==> src/rtl/actel_cfg_loader.sv <==
// actel_cfg_loader
// ----------------
// Serial configuration loader for a bank of S1-style mux/flip-flop cells.
// It hunts for a sync byte on a bit-serial input and then shifts in
// 4*N_CELLS data bits, with the first bit landing in the MSB. A trailing
// even-parity bit follows. A frame with good parity is committed in one
// step to the parallel configuration register. A bad frame raises a
// one-cycle error pulse and leaves the register untouched.
//
// Ports
//   clk        rising-edge clock
//   clr_n      asynchronous active-low reset
//   sdi        serial data bit
//   sdi_valid  sdi is consumed on a clock edge only when high
//   abort      synchronous abort; drops the frame in progress
//   cfg_data   committed configuration, cell k at [4k+3:4k] = {d11,d10,d01,d00}
//   cfg_valid  high once any frame has been committed since reset
//   cfg_stb    one-cycle pulse in the cycle after a commit
//   busy       high while loading data or waiting for the parity bit
//   err        one-cycle pulse in the cycle after a parity failure
module actel_cfg_loader #(
  parameter int          N_CELLS = 8,
  parameter logic [7:0]  SYNC    = 8'hA5
) (
  input  logic                   clk,
  input  logic                   clr_n,
  input  logic                   sdi,
  input  logic                   sdi_valid,
  input  logic                   abort,
  output logic [4*N_CELLS-1:0]   cfg_data,
  output logic                   cfg_valid,
  output logic                   cfg_stb,
  output logic                   busy,
  output logic                   err
);

  localparam int FW    = 4 * N_CELLS;
  localparam int CNT_W = (FW > 1) ? $clog2(FW) : 1;
  localparam logic [CNT_W-1:0] LAST = CNT_W'(FW - 1);

  typedef enum logic [1:0] {
    HUNT   = 2'd0,
    LOAD   = 2'd1,
    PARITY = 2'd2
  } state_t;

  state_t           r_state;
  logic [7:0]       r_window;
  logic [FW-1:0]    r_shadow;
  logic [CNT_W-1:0] r_cnt;
  logic [FW-1:0]    r_cfg_data;
  logic             r_cfg_valid;
  logic             r_cfg_stb;
  logic             r_busy;
  logic             r_err;

  logic [7:0]       w_win_next;
  logic             w_sync_hit;
  logic             w_par_bad;

  // Sync match is tested on the window value including the bit being consumed.
  assign w_win_next = {r_window[6:0], sdi};
  assign w_sync_hit = (w_win_next == SYNC);
  // Even parity over data plus parity bit: any odd count of ones is a failure.
  assign w_par_bad  = (^r_shadow) ^ sdi;

  always_ff @(posedge clk or negedge clr_n) begin
    if (!clr_n) begin
      r_state     <= HUNT;
      r_window    <= '0;
      r_shadow    <= '0;
      r_cnt       <= '0;
      r_cfg_data  <= '0;
      r_cfg_valid <= 1'b0;
      r_cfg_stb   <= 1'b0;
      r_busy      <= 1'b0;
      r_err       <= 1'b0;
    end else begin
      r_cfg_stb <= 1'b0;
      r_err     <= 1'b0;
      if (abort) begin
        // Abort takes priority over a bit presented on the same edge.
        r_state  <= HUNT;
        r_window <= '0;
        r_cnt    <= '0;
        r_busy   <= 1'b0;
      end else if (sdi_valid) begin
        case (r_state)
          HUNT: begin
            if (w_sync_hit) begin
              r_state  <= LOAD;
              r_window <= '0;
              r_cnt    <= '0;
              r_busy   <= 1'b1;
            end else begin
              r_window <= w_win_next;
            end
          end
          LOAD: begin
            r_shadow <= {r_shadow[FW-2:0], sdi};
            r_cnt    <= r_cnt + 1'b1;
            if (r_cnt == LAST) begin
              r_state <= PARITY;
            end
          end
          PARITY: begin
            if (w_par_bad) begin
              r_err <= 1'b1;
            end else begin
              r_cfg_data  <= r_shadow;
              r_cfg_valid <= 1'b1;
              r_cfg_stb   <= 1'b1;
            end
            r_state  <= HUNT;
            r_window <= '0;
            r_cnt    <= '0;
            r_busy   <= 1'b0;
          end
          default: begin
            r_state  <= HUNT;
            r_window <= '0;
            r_cnt    <= '0;
            r_busy   <= 1'b0;
          end
        endcase
      end
    end
  end

  assign cfg_data  = r_cfg_data;
  assign cfg_valid = r_cfg_valid;
  assign cfg_stb   = r_cfg_stb;
  assign busy      = r_busy;
  assign err       = r_err;

endmodule
==> config.mk <==
export PLATFORM = ihp-sg13g2
export DESIGN_NAME = actel_cfg_loader
export DESIGN_NICKNAME = d
export VERILOG_FILES = /design/src/rtl/actel_cfg_loader.sv
export SDC_FILE = /design/constraint.sdc
export NUM_CORES = 1
export LEC_CHECK = 0
export BUFFER_PORTS_ARGS = -buffer_cell sg13g2_buf_2
export CORE_AREA = 17 17 161 122
export DETAILED_ROUTE_END_ITERATION = 12
export DIE_AREA = 0 0 178 139
export GPL_TIMING_DRIVEN = 0
export PLACE_DENSITY = 0.74
export SLEW_MARGIN = 20
export SYNTH_ARGS = -nofsm -noshare
export SYNTH_HDL_FRONTEND = slang
export SYNTH_SLANG_ARGS = --single-unit
==> constraint.sdc <==
create_clock -name clk -period 1.7 [get_ports clk]
set_clock_uncertainty 0.15 [all_clocks]
set_input_delay 0.255 -clock clk [delete_from_list [all_inputs] [get_ports clk]]
set_output_delay 0.255 -clock clk [all_outputs]
set_load 0.01 [all_outputs]
Word level (Yosys, flattened, before mapping)
Index checks and enable logic that the tools add are counted.
Word-level totals
  bits in registers: 82
  input bits: 5
  output and inout port bits: 36
Operators by class
  add/subtract/negate cells: 1
  eq/ne operators: 7
  muxes and demuxes: 25
  bitwise gates (word level): 3
  reductions and logical operators: 9
Operators with widths (count)
  XOR reduction 32 bit: 1
  two-way mux 7 bit: 3
  two-way mux 5 bit: 3
  case mux 7 bit (2 select lines): 1
  two-way mux 1 bit: 11
  case mux 5 bit (2 select lines): 1
  AND reduction 3 bit: 3
  equality test 8 bit (second input constant): 1
  two-way mux 2 bit: 4
  != test 3 bit (second input constant): 2
  adder 5 x 1 -> 5 bit (second input constant): 1
  equality test 5 bit (second input constant): 1
  case mux 2 bit (2 select lines): 1
  AND reduction 2 bit: 2
  AND reduction 4 bit: 1
  equality test 2 x 1 -> 1 bit (second input constant): 1
  equality test 2 bit (second input constant): 1
  logical NOT 2 bit: 1
  != test 2 bit (second input constant): 1
  NOT 1 bit: 2
  case mux 1 bit (2 select lines): 1
  nonzero test 2 bit: 1
  XOR 1 bit: 1

Depth between registers and ports, before layout
Gate-level depths: netlist of the first run.
  depth in word-level cells: 6
  gate-level depth with buffers: 9
  mapped depth without buffers: 7

Worst setup path after synthesis of the first run
Ideal clock, no wire load.
  kind: input -> register
  start: in sdi
  end: reg r_cfg_data[10], in the netlist cfg_data[10]
  arrival time: 1334 ps
  required time: 1427 ps
  slack: 93 ps
  stages: 9
  path buffers: 2
  cells stage by stage: xnor2_1 -> xnor2_1 -> xnor2_1 -> xnor2_1 -> xnor2_1 -> mux2_2 -> buf_8 -> buf_8 -> mux2_2
On the way
  longest elaborated chain between the ends: 3
Ends and longest elaborated chain
  from (decl): RTL line 27  | input logic sdi,
  XOR 1 bit: RTL line 65  | assign w_par_bad = (^r_shadow) ^ sdi;
  NOT 1 bit (no source line)
  AND reduction 4 bit (no source line)
  to (signal assigned): RTL line 110  | r_cfg_data <= r_shadow;
  to (decl): RTL line 51  | logic [FW-1:0] r_cfg_data;
Every way passes these cells.
A chain may end at the register's enable or synchronous reset.

Worst setup path after layout of the first run
  start: reg r_shadow[26]
  end: reg r_cfg_data[0], in the netlist cfg_data[0]
On the way
  longest elaborated chain between the ends: 4
Ends and longest elaborated chain
  from (decl): RTL line 49  | logic [FW-1:0] r_shadow;
  from (signal assigned): RTL line 100  | r_shadow <= {r_shadow[FW-2:0], sdi};
  XOR reduction 32 bit: RTL line 65
  XOR 1 bit: RTL line 65
  NOT 1 bit (no source line)
  AND reduction 4 bit (no source line)
Every way passes these cells.

==> summary.md, run 1 <==
| Metric | Value |
|---|---|
| Sequential Area | 4052 µm² |
| Max-fanout violation count | 1 |
| GRT Residual Overflow | 0 |
| Fin nets | 360 |
| Register bit total from synthesis | 82 |
| Place WS | -380.7 ps |
| Setup violations, final | 28 |
| Worst-path clk slew | around 30 ps |
| Crit path max fanout | 5 |
| Post-cts hold buffer count | 0 |
| Share of cells above drive strength 1 | 31.61% |
| H-tree depth | 4 |
| Diodes inserted | 0 |
| HP Class | in2reg |
| Total power draw | approximately 5.6 mW |
| Worst EP arrival | approximately 1800 ps |
| IO Count | between 40 and 50 |
| Startpoint types | register |
| Total track usage | roughly 5.5% |
| YS warnings | 1 |
| First-pass GRT wire length | 15.06 mm |
| Worst-Margin Slew | between 200 and 300 ps |
| Most used flip-flop cell after synthesis | dfrbpq_1 |
| Max-cap viol count | 0 |
| Avg Cell Area, Syn | 25.25 µm² |
| DRC Markers | 0 |
| Max-slew violations | 0 |
| Final wirelength | roughly 9.6 mm |
| Outcome | complete, but fails checks |
| Final hold slack | 39.24 ps |
| CTS Buffer Depth | 2 |
| Unrepaired setup endpoints after global routing | true |
| Vias/cell | 5.711 |
| CTS Buf Count | 17 |
| Setup WS post-layout | -35.80 ps |
| Fillers | 730 |
| Area of the multi-input gates | ~2200 µm² |
| WL/cell | between 20 and 30 µm |
| Die Footprint | about 25000 µm² |
| Period utilization | 102.1% |
| Initial Utilization | a little over two fifths |
| Hold Vio Cnt, Final | 0 |
| # rows | 27 |
| Vias in the first global route | 2276 |
| Synth-to-layout area growth | 26.38% |
| TAP cells | 0 |
| Yosys cell types | 22 |
| Synth Instances | 255 |
| Largest net degree at the start of global routing | 17 |
| Headroom to the max-slew limit | around nine tenths |
| Die Ht | 139 µm |
| Post-route ant nets | 0 |
| CTS tree | done |
| DR iter-0 viols | ~150 |
| Crit Path Category | reg2reg |
| Number of clock sinks | just over 80 |
| Pleak | 477.9 nW |
| Failing checks | fanout limit, setup timing |
| Post-synthesis sequential area ratio | between 60% and 70% |
| PD cells | around 690 nW/µm² |
| Worst VDD drop | ~17000 µV |
| Clock root buffer | buf_8 |
| Core Footprint | roughly 15000 µm² |
| GPL Wtd Cong | ~0.47 |
| CP Data Required Time | around 1700 ps |
| Post-synthesis cell area | approximately 6400 µm² |
| Die width | approximately 180 µm |
| Drt first pass iters | 4 |
| Detail Placement HPWL | 6.767 mm |
| PortBufs | 40 |
| Final min period | about 1700 ps |
| Worst skew pair latency | approximately 300 ps |
| Post-Route Utilization | 55.54% |
| R2R setup slack | -40 ps |
| FMAX | 576.1 MHz |
| Mapped Nets | 260 |
| Initial antenna violation count | 0 |
| Via count | roughly 2100 |
| Critical path capture point type | register |
==> power breakdown <==
group / internal, mW / total [mW] / switching [mW]
Combinational: 0.333 / 0.642 / 0.309
Sequential: 2.80 / 2.87 / 0.0649
Clock: 1.43 / 2.07 / 0.635
==> cell type report <==
cell class                 instances  share of cell area [%]
clock buffer                      17                   9.211
multi-input combinational        154                   27.56
buffer                             9                   1.873
inverter                          10                  0.6690
clock inverter                    14                  0.9367
sequential                        82                   49.80
timing repair buffer              81                   9.946
==> cell usage in the layout, fill, tap and decap left out, types with 7 or more instances in the layout <==
master and count:
buf_16 20, xnor2_1 31, inv_1 24, dfrbpq_1 63
o21ai_1 11, dfrbpq_2 19, buf_1 40, mux2_2 29
nor2_1 7, buf_2 41, mux2_1 36
==> cell usage after synthesis, types with 4 or more instances <==
library cell  instances  share of area, %
or2_1                 4              0.56
inv_1                10              0.85
nand2_1               6              0.68
xnor2_1              31               7.0
buf_8                 4               1.5
mux2_1               36                10
nand3_1               5              0.70
mux2_2               29               9.0
nand2b_1              4              0.56
o21ai_1              11               1.6
buf_1                 5              0.56
nor2_1                7              0.79
dfrbpq_1             82                62
a21o_1                5              0.99
==> worst paths after layout <==
check / from / endpoint / cells past startpoint
max in group asynchronous: clr_n / r_shadow[2] / 4
max: r_shadow[26] / cfg_data[0] / 10
max reg2reg: r_shadow[26] / cfg_data[0] / 10
min: sdi / r_window[0] / 3
min in group asynchronous: clr_n / r_state[0] / 2
min reg2reg: cfg_valid / cfg_valid / 1
==> layer usage <==
| layer | share of wire [%] | routed length (µm) | GRT usage, % | vias up |
|---|---|---|---|---|
| Metal2 | 50 | 4754 | 12.10 | 926 |
| Metal1 | - | - | - | 1150 |
| Metal3 | 50 | 4777 | 10.15 | 18 |
| Metal5 | 0.073 | 7 | 0 | - |
| Metal4 | 0.64 | 61 | 0 | 2 |
==> sequential cells by signal, indices dropped and copies added, names as in the netlist <==
| signal | cells |
|---|---|
| cfg_valid | 1 |
| cfg_data | 32 |
| busy | 1 |
| err | 1 |
| r_cnt | 5 |
| r_state | 2 |
| r_window | 7 |
| cfg_stb | 1 |
| r_shadow | 32 |
==> worst max-delay path, cell delays in order, from the launching register on <==
cell and delay (ps):
dfrbpq_2 190, xor2_1 130, xnor2_1 120, xnor2_1 120, xnor2_1 130, xnor2_1 170
mux2_2 230, buf_8 90, buf_1 80, buf_8 80, mux2_2 140
==> cells by family (layout without fill, tap and decap cells) <==
group                  Yosys count  in the layout  share of synthesized area (%)
multiplexers                    65             65                          19.14
AND/OR/NAND/NOR                 36             36                          4.961
AO/OA/AOI/OAI                   19             19                          2.959
flip-flops                      82             82                          62.40
XOR/XNOR                        34             34                          7.666
buffers and inverters           19            131                          2.875
==> repair_timing <==
action                     4_1_cts  5_1_grt
pin swaps                       15        5
setup buffers                   14        7
gates resized for setup         32        6
setup endpoints to repair       30       36
==> per-stage QoR <==
stage | instance area (µm²) | instances | TNS, ps
2_1_floorplan | 6437 | 255 | 0
3_3_place_gp | 6800 | 295 | -4807
3_5_place_dp | 6946 | 315 | -9827
4_1_cts | 8043 | 360 | -398.4
5_1_grt | 8136 | 367 | -3507
6_report | 8136 | 367 | -425.5
No activity file was read; power rests on OpenSTA's default activity.
==> run 2: changes to the inputs <==
Settings changed: GPL_TIMING_DRIVEN 0 to not set.
==> run 2 against run 1 <==
  * The run ends with fanout limit unresolved
  * Power up 1.8%
  * Register-to-register slack better by 70 ps
  * Cell count up 3.5%
  * Hold slack worse by 25 ps
  * Die area unchanged
  * Sequential power down 1%
  * Global-route usage up 0.18 points
  * Utilization down 0.062 points
==> summary.md, run 2 (same netlist as run 1, synthesis figures left out) <==
| Metric | Value |
|---|---|
| HP Class | in2async |
| Setup WS post-layout | 38.31 ps (+74.11 ps) |
| Metal2 Track Usage GR | 13.43% (+1.3 points) |
| Worst-path clk slew | 30 ps (about the same) |
| Number of clock sinks | 82 (unchanged) |
| Die width | 178 µm (unchanged) |
| Total power draw | 5.674 mW (+1.8%) |
| FMAX | 601.8 MHz (+4.5%) |
| Vias/cell | 5.537 (-3.1%) |
| Inst Count DP | 340 (+7.9%) |
| Failing checks | fanout limit |
| Max-cap viol count | 0 (unchanged) |
| CTS tree | done |
| Fin nets | 373 (+3.6%) |
| Detail Placement HPWL | 7.298 mm (+7.9%) |
| Total track usage | 5.703% (+0.18 points) |
| Cells on worst reg2reg path | 9 (-1) |
| Headroom to the max-slew limit | 90.59% (+1.8 points) |
| Drt first pass iters | 4 (unchanged) |
| Busiest layer in global routing | Metal2 |
| Place WS | -21.19 ps (+359.5 ps) |
| Layout Cells excl Fill | 380 (+3.5%) |
| CP Depth | 9 (-1) |
| Max-slew violations | 0 (unchanged) |
| Die Ht | 139 µm (unchanged) |
| Unrepaired setup endpoints after global routing | true |
| Final wirelength | 9.868 mm (+2.8%) |
| # rows | 27 (unchanged) |
| Final Cell Area | 8127 µm² (-0.11%) |
| Largest net degree at the start of global routing | 17 (unchanged) |
| Metal3 wire length | 4.629 mm (-3.1%) |
| Die Footprint | 24740 µm² (unchanged) |
| Crit Path Category | reg2reg |
| Clock root buffer | buf_8 |
| Final hold slack | 14.54 ps (-24.71 ps) |
| Startpoint types | register |
| Worst VDD drop | 7685 µV (-54%) |
| Max-fanout violation count | 1 (unchanged) |
| TNS Setup | 0 ps (+425.5 ps) |
| H-tree depth | 4 (unchanged) |
| GRT Residual Overflow | 0 (unchanged) |
| Post-cts hold buffer count | 0 (unchanged) |
| CP max-delay cell | mux2_2 |
| Post-route ant nets | 0 (unchanged) |
| Post-Route Utilization | 55.48% (-0.062 points) |
| DRC Markers | 0 (unchanged) |
| Metal4 WL | 70 µm (+15%) |
| CTS Buffer Depth | 2 (unchanged) |
| Critical path capture point type | register |
| TAP cells | 0 (unchanged) |
| Worst-Margin Slew | 235.8 ps (-45.44 ps) |
| Final min period | 1662 ps (-74.11 ps) |
| Crit path cell chain | xnor2_1, xnor2_1, xnor2_1, xnor2_1, xnor2_1, mux2_2, buf_8, buf_16, mux2_2 |
| Routed length on Metal2 | 5.147 mm (+8.3%) |
| Setup violations, final | 0 (-100%) |
| Delay-heaviest family, CP | XOR/XNOR gates |
| Diodes inserted | 0 (unchanged) |
| PortBufs | 40 (unchanged) |
| CP dominant cell by count | xnor2_1 |
| Vias in the first global route | 2336 (+2.6%) |
| Reg2reg end | cfg_data[17] |
| CP Data Required Time | 1720 ps (about the same) |
| Buf/Inv on CP | 2 (-1) |
| PD cells | 698.2 nW/µm² (+1.9%) |
| CTS Buf Count | 17 (unchanged) |
| Fillers | 756 (+3.6%) |
| Dpl cell area | 7145 µm² (+2.9%) |
| Core Footprint | 14650 µm² (unchanged) |
| DR iter-0 viols | 89 (-39%) |
| WL/cell | 25.97 µm (-0.74%) |
| Outcome | complete, but fails checks |
| GR Util Metal3 | 9.727% (-0.43 points) |
| Commonest cells after routing, fill and taps aside | dfrbpq_1, buf_1, buf_2, mux2_1, xnor2_1 |
| First-pass GRT wire length | 15.37 mm (+2.1%) |
| Routing usage on Metal4 | 0% (unchanged) |
| Reg-to-reg critical path startpoint | r_shadow[6] |
| Worst skew pair latency | 300 ps (about the same) |
| Crit path max fanout | 8 (+3) |
| Initial antenna violation count | 0 (unchanged) |
| Slowest cell delay on critical path | 230 ps (about the same) |
| Initial Utilization | 43.95% (unchanged) |
| R2R setup slack | 40 ps (+70 ps) |
| GPL Wtd Cong | 0.4778 (+2.0%) |
| IO Count | 41 (unchanged) |
| Hold Vio Cnt, Final | 0 (unchanged) |
| Commonest non-fill, non-tap cell in the layout | dfrbpq_1 |
| Pleak | 471.8 nW (-1.3%) |
| Share of cells above drive strength 1 | 25.79% (-5.8 points) |
| Period utilization | 97.75% (-4.4 points) |
| Via count | 2104 (+0.38%) |
| Synth-to-layout area growth | 26.24% |
| Worst EP arrival | 1690 ps (-60 ps) |
[run 2: changes by cell type in the layout (fill, tap and decap cells not counted), sizes merged]
| cell | change |
|---|---|
| buf | +13 |
[run 2: worst max path at each step]
stage	slack, ps	startpoint	endpoint
floorplan	90	sdi	cfg_data[10]
global placement	-6	sdi	cfg_data[11]
detailed placement	-20	sdi	cfg_data[17]
CTS	-10	r_shadow[5]	cfg_data[16]
global route	-110	r_shadow[6]	cfg_data[12]
finish	40	r_shadow[6]	cfg_data[17]
[run 2: routing by layer]
layer	vias up	share of wire (%)
Metal1	1181	-
Metal3	16	47
Metal4	2	0.71
Metal2	905	52
Metal5	-	0.21
[run 2: timing repair]
action | CTS | global route
pin swaps | 0 | 3
setup buffers | 5 | 5
endpoints found under the setup margin | 15 | 32
gates resized for setup | 2 | 7
[run 2: area by class of cell]
cell class	count	area [µm²]	area share, %
repair buffers	103	992.5	12.21
flip-flops and latches	82	4019	49.45
multi-input cells	154	2235	27.51
inverters	10	54.43	0.6698
clock buffers	17	749.3	9.221
clock inverters	14	76.20	0.9377
[run 2: worst register-to-register path, stage by stage, from the launching register on]
cell	delay, ps
dfrbpq_2	190
xnor2_1	110
xnor2_1	160
xnor2_1	130
xnor2_1	120
xnor2_1	130
mux2_2	230
buf_8	100
buf_16	80
mux2_2	140
[run 2: power by group]
| group | internal, mW | switching (mW) |
|---|---|---|
| combinational | 0.408 | 0.369 |
| sequential | 2.79 | 0.0475 |
| clock | 1.43 | 0.631 |
| total | 4.63 | 1.05 |
==> run 3: changes to the inputs <==
Settings changed: BUFFER_PORTS_ARGS -buffer_cell sg13g2_buf_2 to not set, DONT_BUFFER_PORTS set to 1, PLACE_DENSITY 0.74 to 0.7.
==> run 3 against run 2 <==
  * The flow still finishes with violations (fanout limit)
  * Final area decreased by 6.5%
  * Combinational power decreased by 16%
  * Critical path depth decreased by 1
==> summary.md, run 3 (same netlist as run 1, synthesis figures left out) <==
| Metric | Value |
|---|---|
| Outcome | complete, but fails checks |
| Failing checks | fanout limit |
| Metal3 wire length | 4.496 mm (-2.9%) |
| CTS tree | done |
| Startpoint types | register |
| Crit path max fanout | 7 (-1) |
| Cells on worst reg2reg path | 8 (-1) |
| CP max-delay cell | mux2_2 |
| Fin nets | 311 (-17%) |
| Core Footprint | 14650 µm² (unchanged) |
| First-pass GRT wire length | 14.78 mm (-3.8%) |
| TNS Setup | 0 ps (unchanged) |
| H-tree depth | 4 (unchanged) |
| FMAX | 607.9 MHz (+1.0%) |
| Drt first pass iters | 4 (unchanged) |
| Detail Placement HPWL | 6.309 mm (-14%) |
| Number of clock sinks | 82 (unchanged) |
| Metal4 WL | 39 µm (-44%) |
| Max-slew violations | 0 (unchanged) |
| Max-cap viol count | 0 (unchanged) |
| Via count | 1948 (-7.4%) |
| Routed length on Metal2 | 4.818 mm (-6.4%) |
| Final Cell Area | 7602 µm² (-6.5%) |
| Fillers | 768 (+1.6%) |
| Vias/cell | 6.126 (+11%) |
| Synth-to-layout area growth | 18.09% |
| Final wirelength | 9.354 mm (-5.2%) |
| HP Class | in2async |
| Post-route ant nets | 0 (unchanged) |
| DRC Markers | 0 (unchanged) |
| Crit Path Category | reg2reg |
| Clock root buffer | buf_8 |
| Total power draw | 5.569 mW (-1.9%) |
| Crit path cell chain | xnor2_1, xnor2_1, xnor2_1, xnor2_1, xnor2_1, mux2_2, buf_4, mux2_2 |
| Vias in the first global route | 2162 (-7.4%) |
| Max-fanout violation count | 3 (+2) |
| GPL Wtd Cong | 0.4767 (-0.23%) |
| Commonest non-fill, non-tap cell in the layout | dfrbpq_1 |
| # rows | 27 (unchanged) |
| Share of cells above drive strength 1 | 17.61% (-8.2 points) |
| PortBufs | 0 (-100%) |
| Worst VDD drop | 4934 µV (-36%) |
| Worst-Margin Slew | 234.7 ps (-1.172 ps) |
| Initial Utilization | 43.95% (unchanged) |
| GRT Residual Overflow | 0 (unchanged) |
| Dpl cell area | 6584 µm² (-7.8%) |
| Worst EP arrival | 1670 ps (-20 ps) |
| Commonest cells after routing, fill and taps aside | dfrbpq_1, mux2_1, xnor2_1, buf_1, mux2_2 |
| TAP cells | 0 (unchanged) |
| Die Ht | 139 µm (unchanged) |
| Slowest cell delay on critical path | 280 ps (+50 ps) |
| Worst-path clk slew | 30 ps (about the same) |
| IO Count | 41 (unchanged) |
| Total track usage | 5.416% (-0.29 points) |
| Worst skew pair latency | 290 ps (about the same) |
| Diodes inserted | 0 (unchanged) |
| Setup violations, final | 0 (unchanged) |
| CTS Buf Count | 17 (unchanged) |
| DR iter-0 viols | 98 (+10%) |
| CP Data Required Time | 1720 ps (about the same) |
| Largest net degree at the start of global routing | 83 (+66) |
| Period utilization | 96.77% (-0.98 points) |
| CTS Buffer Depth | 2 (unchanged) |
| CP dominant cell by count | xnor2_1 |
| Pleak | 502.0 nW (+6.4%) |
| Headroom to the max-slew limit | 90.64% (about the same) |
| Die width | 178 µm (unchanged) |
| WL/cell | 29.42 µm (+13%) |
| Final min period | 1645 ps (-16.58 ps) |
| Die Footprint | 24740 µm² (unchanged) |
| PD cells | 732.5 nW/µm² (+4.9%) |
| Initial antenna violation count | 0 (unchanged) |
| Hold Vio Cnt, Final | 0 (unchanged) |
| Critical path capture point type | register |
| Unrepaired setup endpoints after global routing | true |
[run 3: routing by layer]
| metal | vias up | share of wire (%) | track usage [%] |
|---|---|---|---|
| Metal5 | - | 0 | 0 |
| Metal4 | 0 | 0.42 | 0 |
| Metal2 | 884 | 52 | 12.69 |
| Metal1 | 1055 | - | - |
| Metal3 | 9 | 48 | 9.286 |
[run 3: area by class of cell]
| cell class | instances | area [µm²] | share of cell area (%) |
|---|---|---|---|
| Multi-Input combinational cell | 154 | 2235 | 29.40 |
| Sequential cell | 82 | 4021 | 52.89 |
| Timing Repair Buffer | 41 | 466.3 | 6.134 |
| Inverter | 10 | 54.43 | 0.7160 |
| Clock buffer | 17 | 749.3 | 9.857 |
| Clock inverter | 14 | 76.20 | 1.002 |
[run 3: per-stage QoR]
step	setup WS [ps]	hold slack, ps	utilization (%)	std cells
after floorplan	93.45	121.6	-	255
after global placement	13.59	137.9	44.95	280
after detailed placement	5.586	137.8	44.95	280
after CTS	4.314	-75.06	51.03	314
after global routing	-86.32	3.590	51.90	318
final	54.90	21.28	51.90	318
[run 3: path summary, 6_finish.rpt]
kind	slack, ps	start	to
min in group clk	30	sdi_valid	err
hold reg to reg	160	r_window[0]	r_window[1]
setup / recovery	50	r_shadow[14]	cfg_data[31]
setup reg to reg	50	r_shadow[14]	cfg_data[31]
max in group asynchronous	1310	clr_n	r_shadow[25]
hold / removal	20	clr_n	r_cnt[0]
[run 3: repair_timing]
action                                 CTS  global route
setup endpoints to repair               11            32
setup buffers                            0             2
pin swaps                                3             5
gates resized for setup                  3             4
endpoints found under the hold margin   51            50
gates cloned                             0             0
hold buffers                             3             2
[run 3: worst max-delay path: cells and delay by family (launching register included)]
| kind | cells | cell delay [ps] |
|---|---|---|
| DFF | 1 | 230 |
| muxes | 2 | 430 |
| xor gates and xnor gates | 5 | 590 |
| buffers and inverters | 1 | 130 |
[run 3: power by group]
group / switching [mW] / internal (mW) / total [mW]
sequential: 0.0551 / 2.79 / 2.84
clock: 0.637 / 1.43 / 2.07
combinational: 0.305 / 0.351 / 0.656
